$ cat src/rtl/serial_receiver_if.sv
// Output side of the serial receiver: valid/ready holding register plus status flags.
//   master: driven by serial_receiver (data_out, parity_err, out_valid, overrun out; out_ready in)
//   slave : the consumer (out_ready out; everything else in)
interface serial_receiver_if #(
  parameter int unsigned DATA_BITS = 7
);
  logic                 out_ready;
  logic [DATA_BITS-1:0] data_out;
  logic                 parity_err;
  logic                 out_valid;
  logic                 overrun;

  modport master (
    input  out_ready,
    output data_out,
    output parity_err,
    output out_valid,
    output overrun
  );

  modport slave (
    output out_ready,
    input  data_out,
    input  parity_err,
    input  out_valid,
    input  overrun
  );
endinterface

$ cat src/rtl/serial_receiver.sv
// Serial frame receiver.
// Deserialises frames of: start bit 0, DATA_BITS data bits LSB first, one even-parity bit.
// Each received word is presented through a single-entry valid/ready holding register.
// Ports:
//   clk        system clock, rising edge
//   rst        asynchronous, active-high reset
//   serial_in  serial line, idle high, already synchronous to clk
//   rx         output interface (master): data_out, parity_err, out_valid, overrun, out_ready
module serial_receiver #(
  parameter int unsigned DATA_BITS    = 7,
  parameter int unsigned CLKS_PER_BIT = 1
) (
  input  logic              clk,
  input  logic              rst,
  input  logic              serial_in,
  serial_receiver_if.master rx
);

  localparam int unsigned TickW   = (CLKS_PER_BIT > 1) ? $clog2(CLKS_PER_BIT) : 1;
  localparam int unsigned BitCntW = $clog2(DATA_BITS + 1);

  // Tick counter holds "edges remaining before the next sample"; sampling happens at zero.
  localparam logic [TickW-1:0]   TickHalf = TickW'((CLKS_PER_BIT - 1) / 2);
  localparam logic [TickW-1:0]   TickFull = TickW'(CLKS_PER_BIT - 1);
  localparam logic [BitCntW-1:0] LastBit  = BitCntW'(DATA_BITS);

  localparam logic [1:0] StIdle     = 2'd0;
  localparam logic [1:0] StStart    = 2'd1;
  localparam logic [1:0] StData     = 2'd2;
  localparam logic [1:0] StWaitIdle = 2'd3;

  logic [1:0]           state_q, state_d;
  logic [TickW-1:0]     tick_q, tick_d;
  logic [BitCntW-1:0]   bit_cnt_q, bit_cnt_d;
  logic [DATA_BITS-1:0] shift_q, shift_d;
  logic [DATA_BITS-1:0] data_q, data_d;
  logic                 perr_q, perr_d;
  logic                 valid_q, valid_d;
  logic                 overrun_q, overrun_d;

  logic frame_done;
  logic frame_perr;
  logic tick_done;

  assign tick_done = (tick_q == '0);

  // Frame reception FSM
  always_comb begin
    state_d    = state_q;
    tick_d     = tick_q;
    bit_cnt_d  = bit_cnt_q;
    shift_d    = shift_q;
    frame_done = 1'b0;
    frame_perr = 1'b0;

    case (state_q)
      StIdle: begin
        if (!serial_in) begin
          bit_cnt_d = '0;
          if (CLKS_PER_BIT == 1) begin
            state_d = StData;
            tick_d  = '0;
          end else begin
            state_d = StStart;
            tick_d  = TickHalf;
          end
        end
      end

      StStart: begin
        if (tick_done) begin
          // Re-check mid start bit; a line back high was a glitch.
          if (!serial_in) begin
            state_d = StData;
            tick_d  = TickFull;
          end else begin
            state_d = StIdle;
          end
        end else begin
          tick_d = tick_q - TickW'(1);
        end
      end

      StData: begin
        if (tick_done) begin
          tick_d = TickFull;
          if (bit_cnt_q == LastBit) begin
            // This sample is the parity bit; shift_q holds the complete word.
            frame_done = 1'b1;
            frame_perr = serial_in ^ (^shift_q);
            state_d    = StWaitIdle;
          end else begin
            shift_d   = {serial_in, shift_q[DATA_BITS-1:1]};
            bit_cnt_d = bit_cnt_q + BitCntW'(1);
          end
        end else begin
          tick_d = tick_q - TickW'(1);
        end
      end

      StWaitIdle: begin
        // A low line after the frame must not be mistaken for a new start bit.
        if (serial_in) begin
          state_d = StIdle;
        end
      end

      default: state_d = StIdle;
    endcase
  end

  // Holding register and handshake
  always_comb begin
    data_d    = data_q;
    perr_d    = perr_q;
    valid_d   = valid_q;
    overrun_d = 1'b0;

    if (valid_q && rx.out_ready) begin
      valid_d = 1'b0;
    end

    if (frame_done) begin
      // Space exists if the register is empty or is being drained this cycle.
      if (!valid_q || rx.out_ready) begin
        data_d  = shift_q;
        perr_d  = frame_perr;
        valid_d = 1'b1;
      end else begin
        overrun_d = 1'b1;
      end
    end
  end

  always_ff @(posedge clk or posedge rst) begin
    if (rst) begin
      state_q   <= StIdle;
      tick_q    <= '0;
      bit_cnt_q <= '0;
      shift_q   <= '0;
      data_q    <= '0;
      perr_q    <= 1'b0;
      valid_q   <= 1'b0;
      overrun_q <= 1'b0;
    end else begin
      state_q   <= state_d;
      tick_q    <= tick_d;
      bit_cnt_q <= bit_cnt_d;
      shift_q   <= shift_d;
      data_q    <= data_d;
      perr_q    <= perr_d;
      valid_q   <= valid_d;
      overrun_q <= overrun_d;
    end
  end

  assign rx.data_out   = data_q;
  assign rx.parity_err = perr_q;
  assign rx.out_valid  = valid_q;
  assign rx.overrun    = overrun_q;

endmodule

$ cat src/flat_wrapper.sv
// flat-port wrapper written by rule: the top's interface ports become plain ports
module serial_receiver_flat 
#(
  parameter int unsigned DATA_BITS    = 7,
  parameter int unsigned CLKS_PER_BIT = 1
)
  (clk, rst, serial_in, rx_out_ready, rx_data_out, rx_parity_err, rx_out_valid, rx_overrun);
  serial_receiver_if #(.DATA_BITS(DATA_BITS)) rx_i ();
  input  logic clk;
  input  logic rst;
  input  logic serial_in;
  input wire logic [$bits(rx_i.out_ready)-1:0] rx_out_ready;
  output wire logic [$bits(rx_i.data_out)-1:0] rx_data_out;
  output wire logic [$bits(rx_i.parity_err)-1:0] rx_parity_err;
  output wire logic [$bits(rx_i.out_valid)-1:0] rx_out_valid;
  output wire logic [$bits(rx_i.overrun)-1:0] rx_overrun;
  assign rx_i.out_ready = rx_out_ready;
  assign rx_data_out = rx_i.data_out;
  assign rx_parity_err = rx_i.parity_err;
  assign rx_out_valid = rx_i.out_valid;
  assign rx_overrun = rx_i.overrun;
  serial_receiver #(.DATA_BITS(DATA_BITS), .CLKS_PER_BIT(CLKS_PER_BIT)) u_core (.clk(clk), .rst(rst), .serial_in(serial_in), .rx(rx_i));
endmodule
$ cat config.mk
export PLATFORM = asap7
export DESIGN_NAME = serial_receiver_flat
export DESIGN_NICKNAME = d
export VERILOG_FILES = /design/src/rtl/serial_receiver_if.sv /design/src/rtl/serial_receiver.sv /design/src/flat_wrapper.sv
export SDC_FILE = /design/constraint.sdc
export NUM_CORES = 1
export LEC_CHECK = 0
export ABC_AREA = 1
export BUFFER_PORTS_ARGS = -buffer_cell BUFx2_ASAP7_75t_R
export CAP_MARGIN = 25
export CORE_MARGIN = 2.5
export CORE_UTILIZATION = 35
export CORNER = TC
export CTS_BUF_LIST = BUFx16f_ASAP7_75t_R
export CTS_CLUSTER_SIZE = 40
export DETAILED_ROUTE_END_ITERATION = 10
export GPL_ROUTABILITY_DRIVEN = 0
export HOLD_SLACK_MARGIN = 6.0
export SYNTH_ARGS = -nofsm -noshare
export SYNTH_HDL_FRONTEND = slang
export SYNTH_SLANG_ARGS = --single-unit
$ cat constraint.sdc
# times in ps, capacitances in fF
create_clock -name clk -period 410 [get_ports clk]
set_input_delay 82 -clock clk [delete_from_list [all_inputs] [get_ports clk]]
set_output_delay 82 -clock clk [all_outputs]
set_load 2 [all_outputs]
# --- Yosys cells after proc, flatten, opt, wreduce, memory -nomap -nowiden ---
# Cells that the tools add are included.
totals:
  regBits: 23
  inputBits: 4
  output_inout_bits: 10
  wordCells: 60
op_classes:
  muxes: 26
  n_addsub: 2
  n_bitwise: 3
  eq_ne: 10
  n_reduce_logical: 11
ops:
  columns: ["operator", "count"]
  rows:
  - ["1-bit 2-to-1 mux", 14]
  - ["2-bit 2-to-1 mux", 6]
  - ["2-bit inequality test, second input constant", 5]
  - ["3-bit 2-to-1 mux", 3]
  - ["2-bit one-hot mux with 4 select lines", 1]
  - ["7-bit XOR reduction", 1]
  - ["3-bit one-hot mux with 2 select lines", 1]
  - ["5-bit AND reduction", 1]
  - ["2-bit == test, second input constant", 2]
  - ["4-bit AND reduction", 1]
  - ["3-bit by 1-bit adder with 3-bit output, second input constant", 1]
  - ["3-bit == test, second input constant", 1]
  - ["1-bit one-hot mux with 3 select lines", 1]
  - ["3-bit AND reduction", 1]
  - ["3-bit nonzero test", 1]
  - ["2-bit by 1-bit == test with 1-bit output, second input constant", 1]
  - ["2-bit zero test", 1]
  - ["2-bit by 1-bit inequality test with 1-bit output, second input constant", 1]
  - ["1-bit NOT", 2]
  - ["2-bit AND reduction", 1]
  - ["2-bit nonzero test", 1]
  - ["1-bit logical AND", 1]
  - ["1-bit zero test", 1]
  - ["1-bit logical OR", 1]
  - ["2 further kinds", 2]

# --- Depth between registers and ports, before layout ---
# Gate-level depths: netlist of the first run.
depth:
  depth_word: 5
  ltp_mapped: 8
  mapped_depth_nobuf: 6

# --- Worst setup path before layout of the first run ---
# No wires, ideal clock.
synth_timing:
  path_type: "register to register"
  from: "register u_core.bit_cnt_q[0]"
  to: "register u_core.data_q[0], in the netlist u_core.rx.data_out[0]"
  period_less_slack_ps: 229.3
  setup_time_ps: 28.6
  required_ps: 381.4
  setup_slack_ps: 180.7
  n_path_buf: 1
  path_stages_with_launch: 7
  arrival_time_ps: 200.7
  cell_sequence: "DFFASRHQNx1 -> NOR2x1 -> AND3x4 -> NAND2x2 -> BUFx6f -> NAND2x1 -> OAI21x1"
synth_via:
  elab_chain_len: 5
synth_rtl:
  columns: ["element", "line", "source"]
  rows:
  - ["from (decl)", "serial_receiver.sv:34", "logic [BitCntW-1:0] bit_cnt_q, bit_cnt_d;"]
  - ["from (signal assigned)", "serial_receiver.sv:148", "bit_cnt_q <= bit_cnt_d;"]
  - ["3-bit == test", "serial_receiver.sv:87", "if (bit_cnt_q == LastBit) begin"]
  - ["1-bit 2-to-1 mux", "serial_receiver.sv:87", null]
  - ["1-bit 2-to-1 mux", "serial_receiver.sv:85", "if (tick_done) begin"]
  - ["1-bit 2-to-1 mux", "serial_receiver.sv:56", "case (state_q)"]
  - ["2-bit AND reduction (no line)", null, null]
  - ["to (signal assigned)", "serial_receiver.sv:150", "data_q <= data_d;"]
  - ["to (decl)", "serial_receiver.sv:36", "logic [DATA_BITS-1:0] data_q, data_d;"]
# No other way between the ends.
# A chain may end at the register's enable or synchronous reset.

# --- Worst setup path after layout of the first run ---
layout_timing:
  from: "register u_core.state_q[1]"
  to: "register u_core.bit_cnt_q[0]"
layout_via:
  elab_chain_len: 3
  word_cells_on_any_way: 8
  cone_classes: "4 x eq/ne; 1 x mux; 3 x reduce/logical"
layout_rtl:
  columns: ["element", "line", "source"]
  rows:
  - ["from (decl)", "serial_receiver.sv:32", "logic [1:0] state_q, state_d;"]
  - ["from (signal assigned)", "serial_receiver.sv:137", "state_q <= StIdle;"]
  - ["from (signal assigned)", "serial_receiver.sv:146", "state_q <= state_d;"]
  - ["2-bit == test / 2-bit zero test (equally long branches)", "serial_receiver.sv:56", null]
  - ["2-bit inequality test (no line) / 2-bit nonzero test (equally long branches)", null, null]
  - ["4-bit AND reduction (no line)", null, null]
# Several ways; a longest one is shown, not always the timed one.

==> results of run 1 <==
[metrics by stage]
step           cells  utilization  hold slack, ps  area (sq um)  total power, mW
3_5_place_dp     182        0.432            62.8          18.7            0.332
4_1_cts          186        0.455            62.7          19.8            0.408
6_report         186        0.455            62.5          19.8            0.404
5_1_grt          186        0.455            65.3          19.8            0.421
2_1_floorplan    124            -            59.9          16.9            0.322
3_3_place_gp     182        0.432            62.4          18.7            0.329
[power by group]
part           internal, mW  total (mW)  switching [mW]
clock network        0.0513      0.0755          0.0242
registers             0.106       0.133          0.0265
logic                0.0989       0.196          0.0971
total                 0.257       0.404           0.148
[cell usage after synthesis (all sizes together)]
library cell and number:
AND2 1, AND3 2, AO21 8, AOI21 2, BUF 3, DFFASRHQN 22
INV 21, NAND2 15, NOR2 7, OA21 3, OAI21 8, OAI22 1
OR3 1, TIEHI 1, XNOR2 1, XOR2 7
[worst max path at each step]
stage,depth (start not counted),end,slack [ps],startpoint
final,5,u_core.bit_cnt_q[0],162,u_core.state_q[1]
after global routing,5,u_core.bit_cnt_q[1],153,u_core.state_q[1]
after CTS,5,u_core.bit_cnt_q[0],162,u_core.state_q[1]
after detailed placement,5,u_core.bit_cnt_q[0],158,u_core.state_q[1]
after global placement,5,u_core.bit_cnt_q[0],163,u_core.state_q[1]
after floorplan,6,u_core.rx.data_out[0],181,u_core.bit_cnt_q[0]
[logic make-up after synthesis]
family / Yosys count
AOI/OAI and AO/OA: 22
xor gates and xnor gates: 8
buffers and inverters: 24
DFF: 22
other: 1
and+or+nand+nor: 26
[sequential cells by signal, summed over array words and instances, names as in the netlist]
signal	cells
u_core.bit_cnt_q	3
u_core.shift_q	7
u_core.rx.out_valid	1
u_core.rx.parity_err	1
u_core.state_q	2
u_core.rx.data_out	7
u_core.rx.overrun	1
[cell usage in the layout (no fill, tap or decap), drive strengths merged, types with 3 or more instances in the layout]
master     netlist  final
XOR2             7      7
INV             21     22
OAI21            8      8
NAND2           15     15
AO21             8      8
BUF              3     16
OA21             3      3
TIEHI            1     22
DFFASRHQN       22     22
NOR2             7      7
[layout make-up]
type,count,area [sq um],share of cell area
flip-flops and latches,22,8.34,0.422
tie cells,22,0.962,0.0487
well taps,48,1.40,0.0708
repair buffers,13,0.948,0.0480
clock buffers,3,0.962,0.0487
clock inverters,1,0.0583,0.00295
inverters,21,0.977,0.0494
multi-input cells,56,6.11,0.309
[per-layer routing]
metal,GRT usage,vias to the layer above,part of all wire
M7,0,-,0
M6,0,0,0
M5,0.0140,0,0.059
M4,0.00349,12,0.042
M3,0.0453,39,0.50
M2,0.0463,514,0.39
M1,-,357,-
[worst reg2reg max path: stages (launching register included)]
cell and delay (ps):
DFFASRHQNx1_ASAP7_75t_R 71, NOR2x2_ASAP7_75t_R 27, INVx3_ASAP7_75t_R 15, AO21x1_ASAP7_75t_R 66
NAND2x1_ASAP7_75t_R 32, OAI21x1_ASAP7_75t_R 18
==> qor.yml, run 1 <==
status: "completed"
slew-limit-headroom: 0.422
yosys_register_bits: 22
die_width_microns: 11.8
post_synthesis_cell_area_sq_um: 16.0
layout_setup_ws_ps: 162
timing_worst_setup_path_type: "reg -> reg"
grt_pass1_wl_microns: 392
cts_hold_buf: 0
flow.area_growth_from_synthesis_pct: 23.3
drtIter0Drc: 15
yosys.area.top_type_share: 0.520
drt-vias-per-instance: 4.96
timing.setup.tns_ps: 0
slowest_stage: "DFFASRHQNx1_ASAP7_75t_R"
core_region_area_sq_um: 43.4
synth_top_cells_by_area: "DFFASRHQNx1_ASAP7_75t_R, NAND2x1_ASAP7_75t_R, XOR2x2_ASAP7_75t_R"
grt.overflow.total: 0
synthXorXnorAreaFrac: 0.0801
top_level_ports: 14
htree_num_levels: 1
synth_sequential_area_ratio: 0.520
r2r.worst_path.cells: 5
max_freq_ghz: 4.03
timing.max_cap.violations: 0
row_count: 24
dp_slack_ps: 158
synth.distinct_cells: 21
irDropWorstVdd_mv: 3.42
m3_length_microns: 119
post_cts.resized_instances: 0
synthesis.instances: 103
vias: 922
ctsRootBufferMaster: "BUFx16f_ASAP7_75t_R"
post_drt_wl_per_cell_microns: 1.27
firstDrtPassIters: 2
synth_area_per_cell_sq_um: 0.156
via_count_of_the_first_global_routing_pass: 812
postRouteWirelength_microns: 237
unrepaired_setup_endpoints_after_global_routing: "false"
worstHoldStart: "u_core.shift_q[0]"
fin_crit_sh: 0.606
cellPowerDensity_mw_per_mm2: 20500
worst_ep_arrival_time_ps: 265
simple_gate_area_share_of_the_yosys_netlist: 0.157
routedLengthm2_microns: 92
setup.reg_to_reg.worst_slack_ps: 162
crit_path_max_fanout: 15
path_cells: "NOR2x2 > INVx3 > AO21x1 > NAND2x1 > OAI21x1"
design.die.area_sq_um: 138
clk_transition_reported_paths_ps: 11
cts_num_sinks: 22
min_to: "u_core.rx.data_out[0]"
min_delay_path_depth: 1
finalHoldViolations: 0
combinational_family_with_the_most_area_after_synthesis: "simple AND/OR/NAND/NOR gates"
fin_skew_ps: 1.99
wl_m4_microns: 10
num-fill-cells: 211
critical_path.startpoint_type: "register"
yosys_top_cell_by_area: "DFFASRHQNx1_ASAP7_75t_R"
clock_buffers_created_by_tritoncts: 3
insertion_delay_ps: 37
tightestPinTransition_ps: 185
clock_tree_from_tritoncts: "done"
die_h_microns: 11.8
hpwl_microns: 189
critPathTopFamily: "compound AO/OA/AOI/OAI gates"
hold_class: "reg -> reg"
cp.required_ps: 427
critical_path_buf_inv_count: 1
timing.final.crit_period_ps: 248
setup_viol_count_final: 0
max_stage_delay_ps: 71
r2r_end: "u_core.bit_cnt_q[0]"
grt_max_degree: 23
slew_violations: 0
diodes: 0
nNetsFinal: 143
drive_above_1_share: 0.246
endpoint_kind: "register"
post_detailed_route_drc_marker_count: 0
count_of_input_and_output_buffers: 13
synth.yosys.warnings: 1
postCtsSetupRepairBufs: 0
total_leakage_power_nw: 11.8
buffer_depth_of_the_longest_clock_path: 2
synth-compound-area-share: 0.145
ant_nets: 0
critical_path.reg2reg.startpoint: "u_core.state_q[1]"
starting_utilization_of_the_core_area: 0.369
global_route.usage.total: 0.0225
synth_fa_ha_area_frac: 0
Note: power is estimated with default switching activity, not from simulation.
==> run 2: changes to the inputs <==
Clock period 410 ps to 240 ps, I/O delays scaled along.
==> qor.yml, run 2 (same netlist as run 1, synthesis figures left out) <==
status: "completed"
ant_nets: 0  # unchanged
min_delay_path_depth: 2  # +1
cellPowerDensity_mw_per_mm2: 35100  # +71%
path_cells: "NOR2x2 > AND3x4 > NAND2x2 > NAND2x1 > OAI21x1"
crit_path_max_fanout: 15  # unchanged
slowest_stage: "DFFASRHQNx1_ASAP7_75t_R"
fin_crit_sh: 0.961  # +0.355
core_region_area_sq_um: 43.4  # unchanged
setup.reg_to_reg.worst_slack_ps: 9  # -152 ps
routedLengthm2_microns: 102  # +11%
hold_slack_ps: 28.5  # -34.0 ps
row_count: 24  # unchanged
max_freq_ghz: 4.34  # +7.7%
via_count_of_the_first_global_routing_pass: 827  # +1.8%
global_route.usage.total: 0.0225  # about the same
timing.final.crit_period_ps: 231  # -17.8 ps
die_h_microns: 11.8  # unchanged
fin_skew_ps: 3.11  # +1.12 ps
ctsRootBufferMaster: "BUFx16f_ASAP7_75t_R"
placed_cells: 190  # +4.4%
clk_transition_reported_paths_ps: 11  # about the same
htree_num_levels: 1  # unchanged
grt_max_degree: 16  # -30%
unrepaired_setup_endpoints_after_global_routing: "false"
place_area_sq_um: 19.5  # +4.0%
hold_class: "in -> reg"
timing.max_cap.violations: 0  # unchanged
m3_length_microns: 118  # -0.84%
nNetsFinal: 151  # +5.6%
postRouteWirelength_microns: 242  # +2.1%
insertion_delay_ps: 37  # about the same
num-fill-cells: 216  # +2.4%
post-route-util: 0.471  # +0.0161
layout_common_cells: "DFFASRHQNx1_ASAP7_75t_R, TIEHIx1_ASAP7_75t_R, INVx1_ASAP7_75t_R"
flow.area_growth_from_synthesis_pct: 27.7
critical_path.reg2reg.startpoint: "u_core.state_q[1]"
clock_buffers_created_by_tritoncts: 3  # unchanged
buffer_depth_of_the_longest_clock_path: 2  # unchanged
layoutNonFillerInstCount: 193  # +3.8%
worst_ep_arrival_time_ps: 246  # -19 ps
grt_pass1_wl_microns: 399  # +1.8%
postCtsSetupRepairBufs: 0  # unchanged
firstDrtPassIters: 2  # unchanged
critical_path_buf_inv_count: 0  # -1
tightestPinTransition_ps: 93.0  # -92.0 ps
starting_utilization_of_the_core_area: 0.369  # unchanged
hpwl_microns: 195  # +3.1%
total_leakage_power_nw: 12.7  # +7.5%
clock_tree_from_tritoncts: "done"
endpoint_kind: "register"
post_detailed_route_drc_marker_count: 0  # unchanged
critPathTopFamily: "simple AND/OR/NAND/NOR gates"
slew_violations: 0  # unchanged
timing.setup.tns_ps: 0  # unchanged
die_width_microns: 11.8  # unchanged
timing_worst_setup_path_type: "reg -> reg"
diodes: 0  # unchanged
r2r.worst_path.cells: 5  # unchanged
cts_num_sinks: 22  # unchanged
drt-vias-per-instance: 4.87  # -1.8%
max_stage_delay_ps: 71  # about the same
drive_above_1_share: 0.283  # +0.0364
min_to: "u_core.state_q[1]"
final_cell_area_sq_um: 20.5  # +3.5%
irDropWorstVdd_mv: 7.44  # +120%
slew-limit-headroom: 0.709  # +0.287
count_of_input_and_output_buffers: 13  # unchanged
finalHoldViolations: 0  # unchanged
cts_hold_buf: 0  # unchanged
r2r_end: "u_core.rx.data_out[2]"
critical_path.startpoint_type: "register"
post_drt_wl_per_cell_microns: 1.25  # -1.6%
vias: 939  # +1.8%
cp.required_ps: 255  # -172 ps
grt.overflow.total: 0  # unchanged
worstHoldStart: "serial_in"
post_cts.resized_instances: 0  # unchanged
top_level_ports: 14  # unchanged
drtIter0Drc: 6  # -9
design.die.area_sq_um: 138  # unchanged
setup_viol_count_final: 0  # unchanged
wl_m4_microns: 7  # -30%
-- run 2: worst max path at each step --
stage,startpoint,cells past startpoint,to
finish,u_core.state_q[1],5,u_core.rx.data_out[2]
global route,u_core.state_q[1],5,u_core.rx.data_out[6]
CTS,u_core.state_q[1],5,u_core.rx.data_out[2]
detailed placement,u_core.state_q[1],5,u_core.rx.data_out[2]
global placement,u_core.state_q[1],5,u_core.rx.data_out[1]
floorplan,u_core.bit_cnt_q[0],6,u_core.rx.data_out[0]
-- run 2: final cells by class --
type,count,area (sq um),area share
tap,48,1.40,0.0684
timing repair buffer,21,1.71,0.0834
inverter,21,0.977,0.0478
multi-input combinational,56,6.11,0.299
tie,22,0.962,0.0470
clock buffer,3,0.962,0.0470
sequential,22,8.34,0.408
-- run 2: through the flow --
| step | total power [mW] | setup WS (ps) |
|---|---|---|
| 2_1_floorplan | 0.550 | 10.7 |
| 3_3_place_gp | 0.595 | 12.2 |
| 3_5_place_dp | 0.599 | 7.05 |
| 4_1_cts | 0.724 | 9.45 |
| 5_1_grt | 0.746 | 0.810 |
| 6_report | 0.718 | 9.37 |
-- run 2: metal layers --
layer | up-vias | track usage | share of wire
M7 | - | 0 | 0
M6 | 0 | 0 | 0
M5 | 0 | 0.0137 | 0.058
M4 | 11 | 0.00378 | 0.029
M3 | 26 | 0.0420 | 0.49
M2 | 530 | 0.0502 | 0.42
M1 | 372 | - | -
-- run 2: report_power, final --
part           total, mW  internal, mW  switching, mW
clock network      0.124        0.0866         0.0377
registers          0.211         0.182         0.0298
logic              0.382         0.195          0.187
total              0.718         0.463          0.255
-- run 2: worst reg2reg max path, stage by stage (launching register included) --
cell and delay (ps):
DFFASRHQNx1_ASAP7_75t_R 71, NOR2x2_ASAP7_75t_R 27, AND3x4_ASAP7_75t_R 35, NAND2x2_ASAP7_75t_R 40, NAND2x1_ASAP7_75t_R 24, OAI21x1_ASAP7_75t_R 11
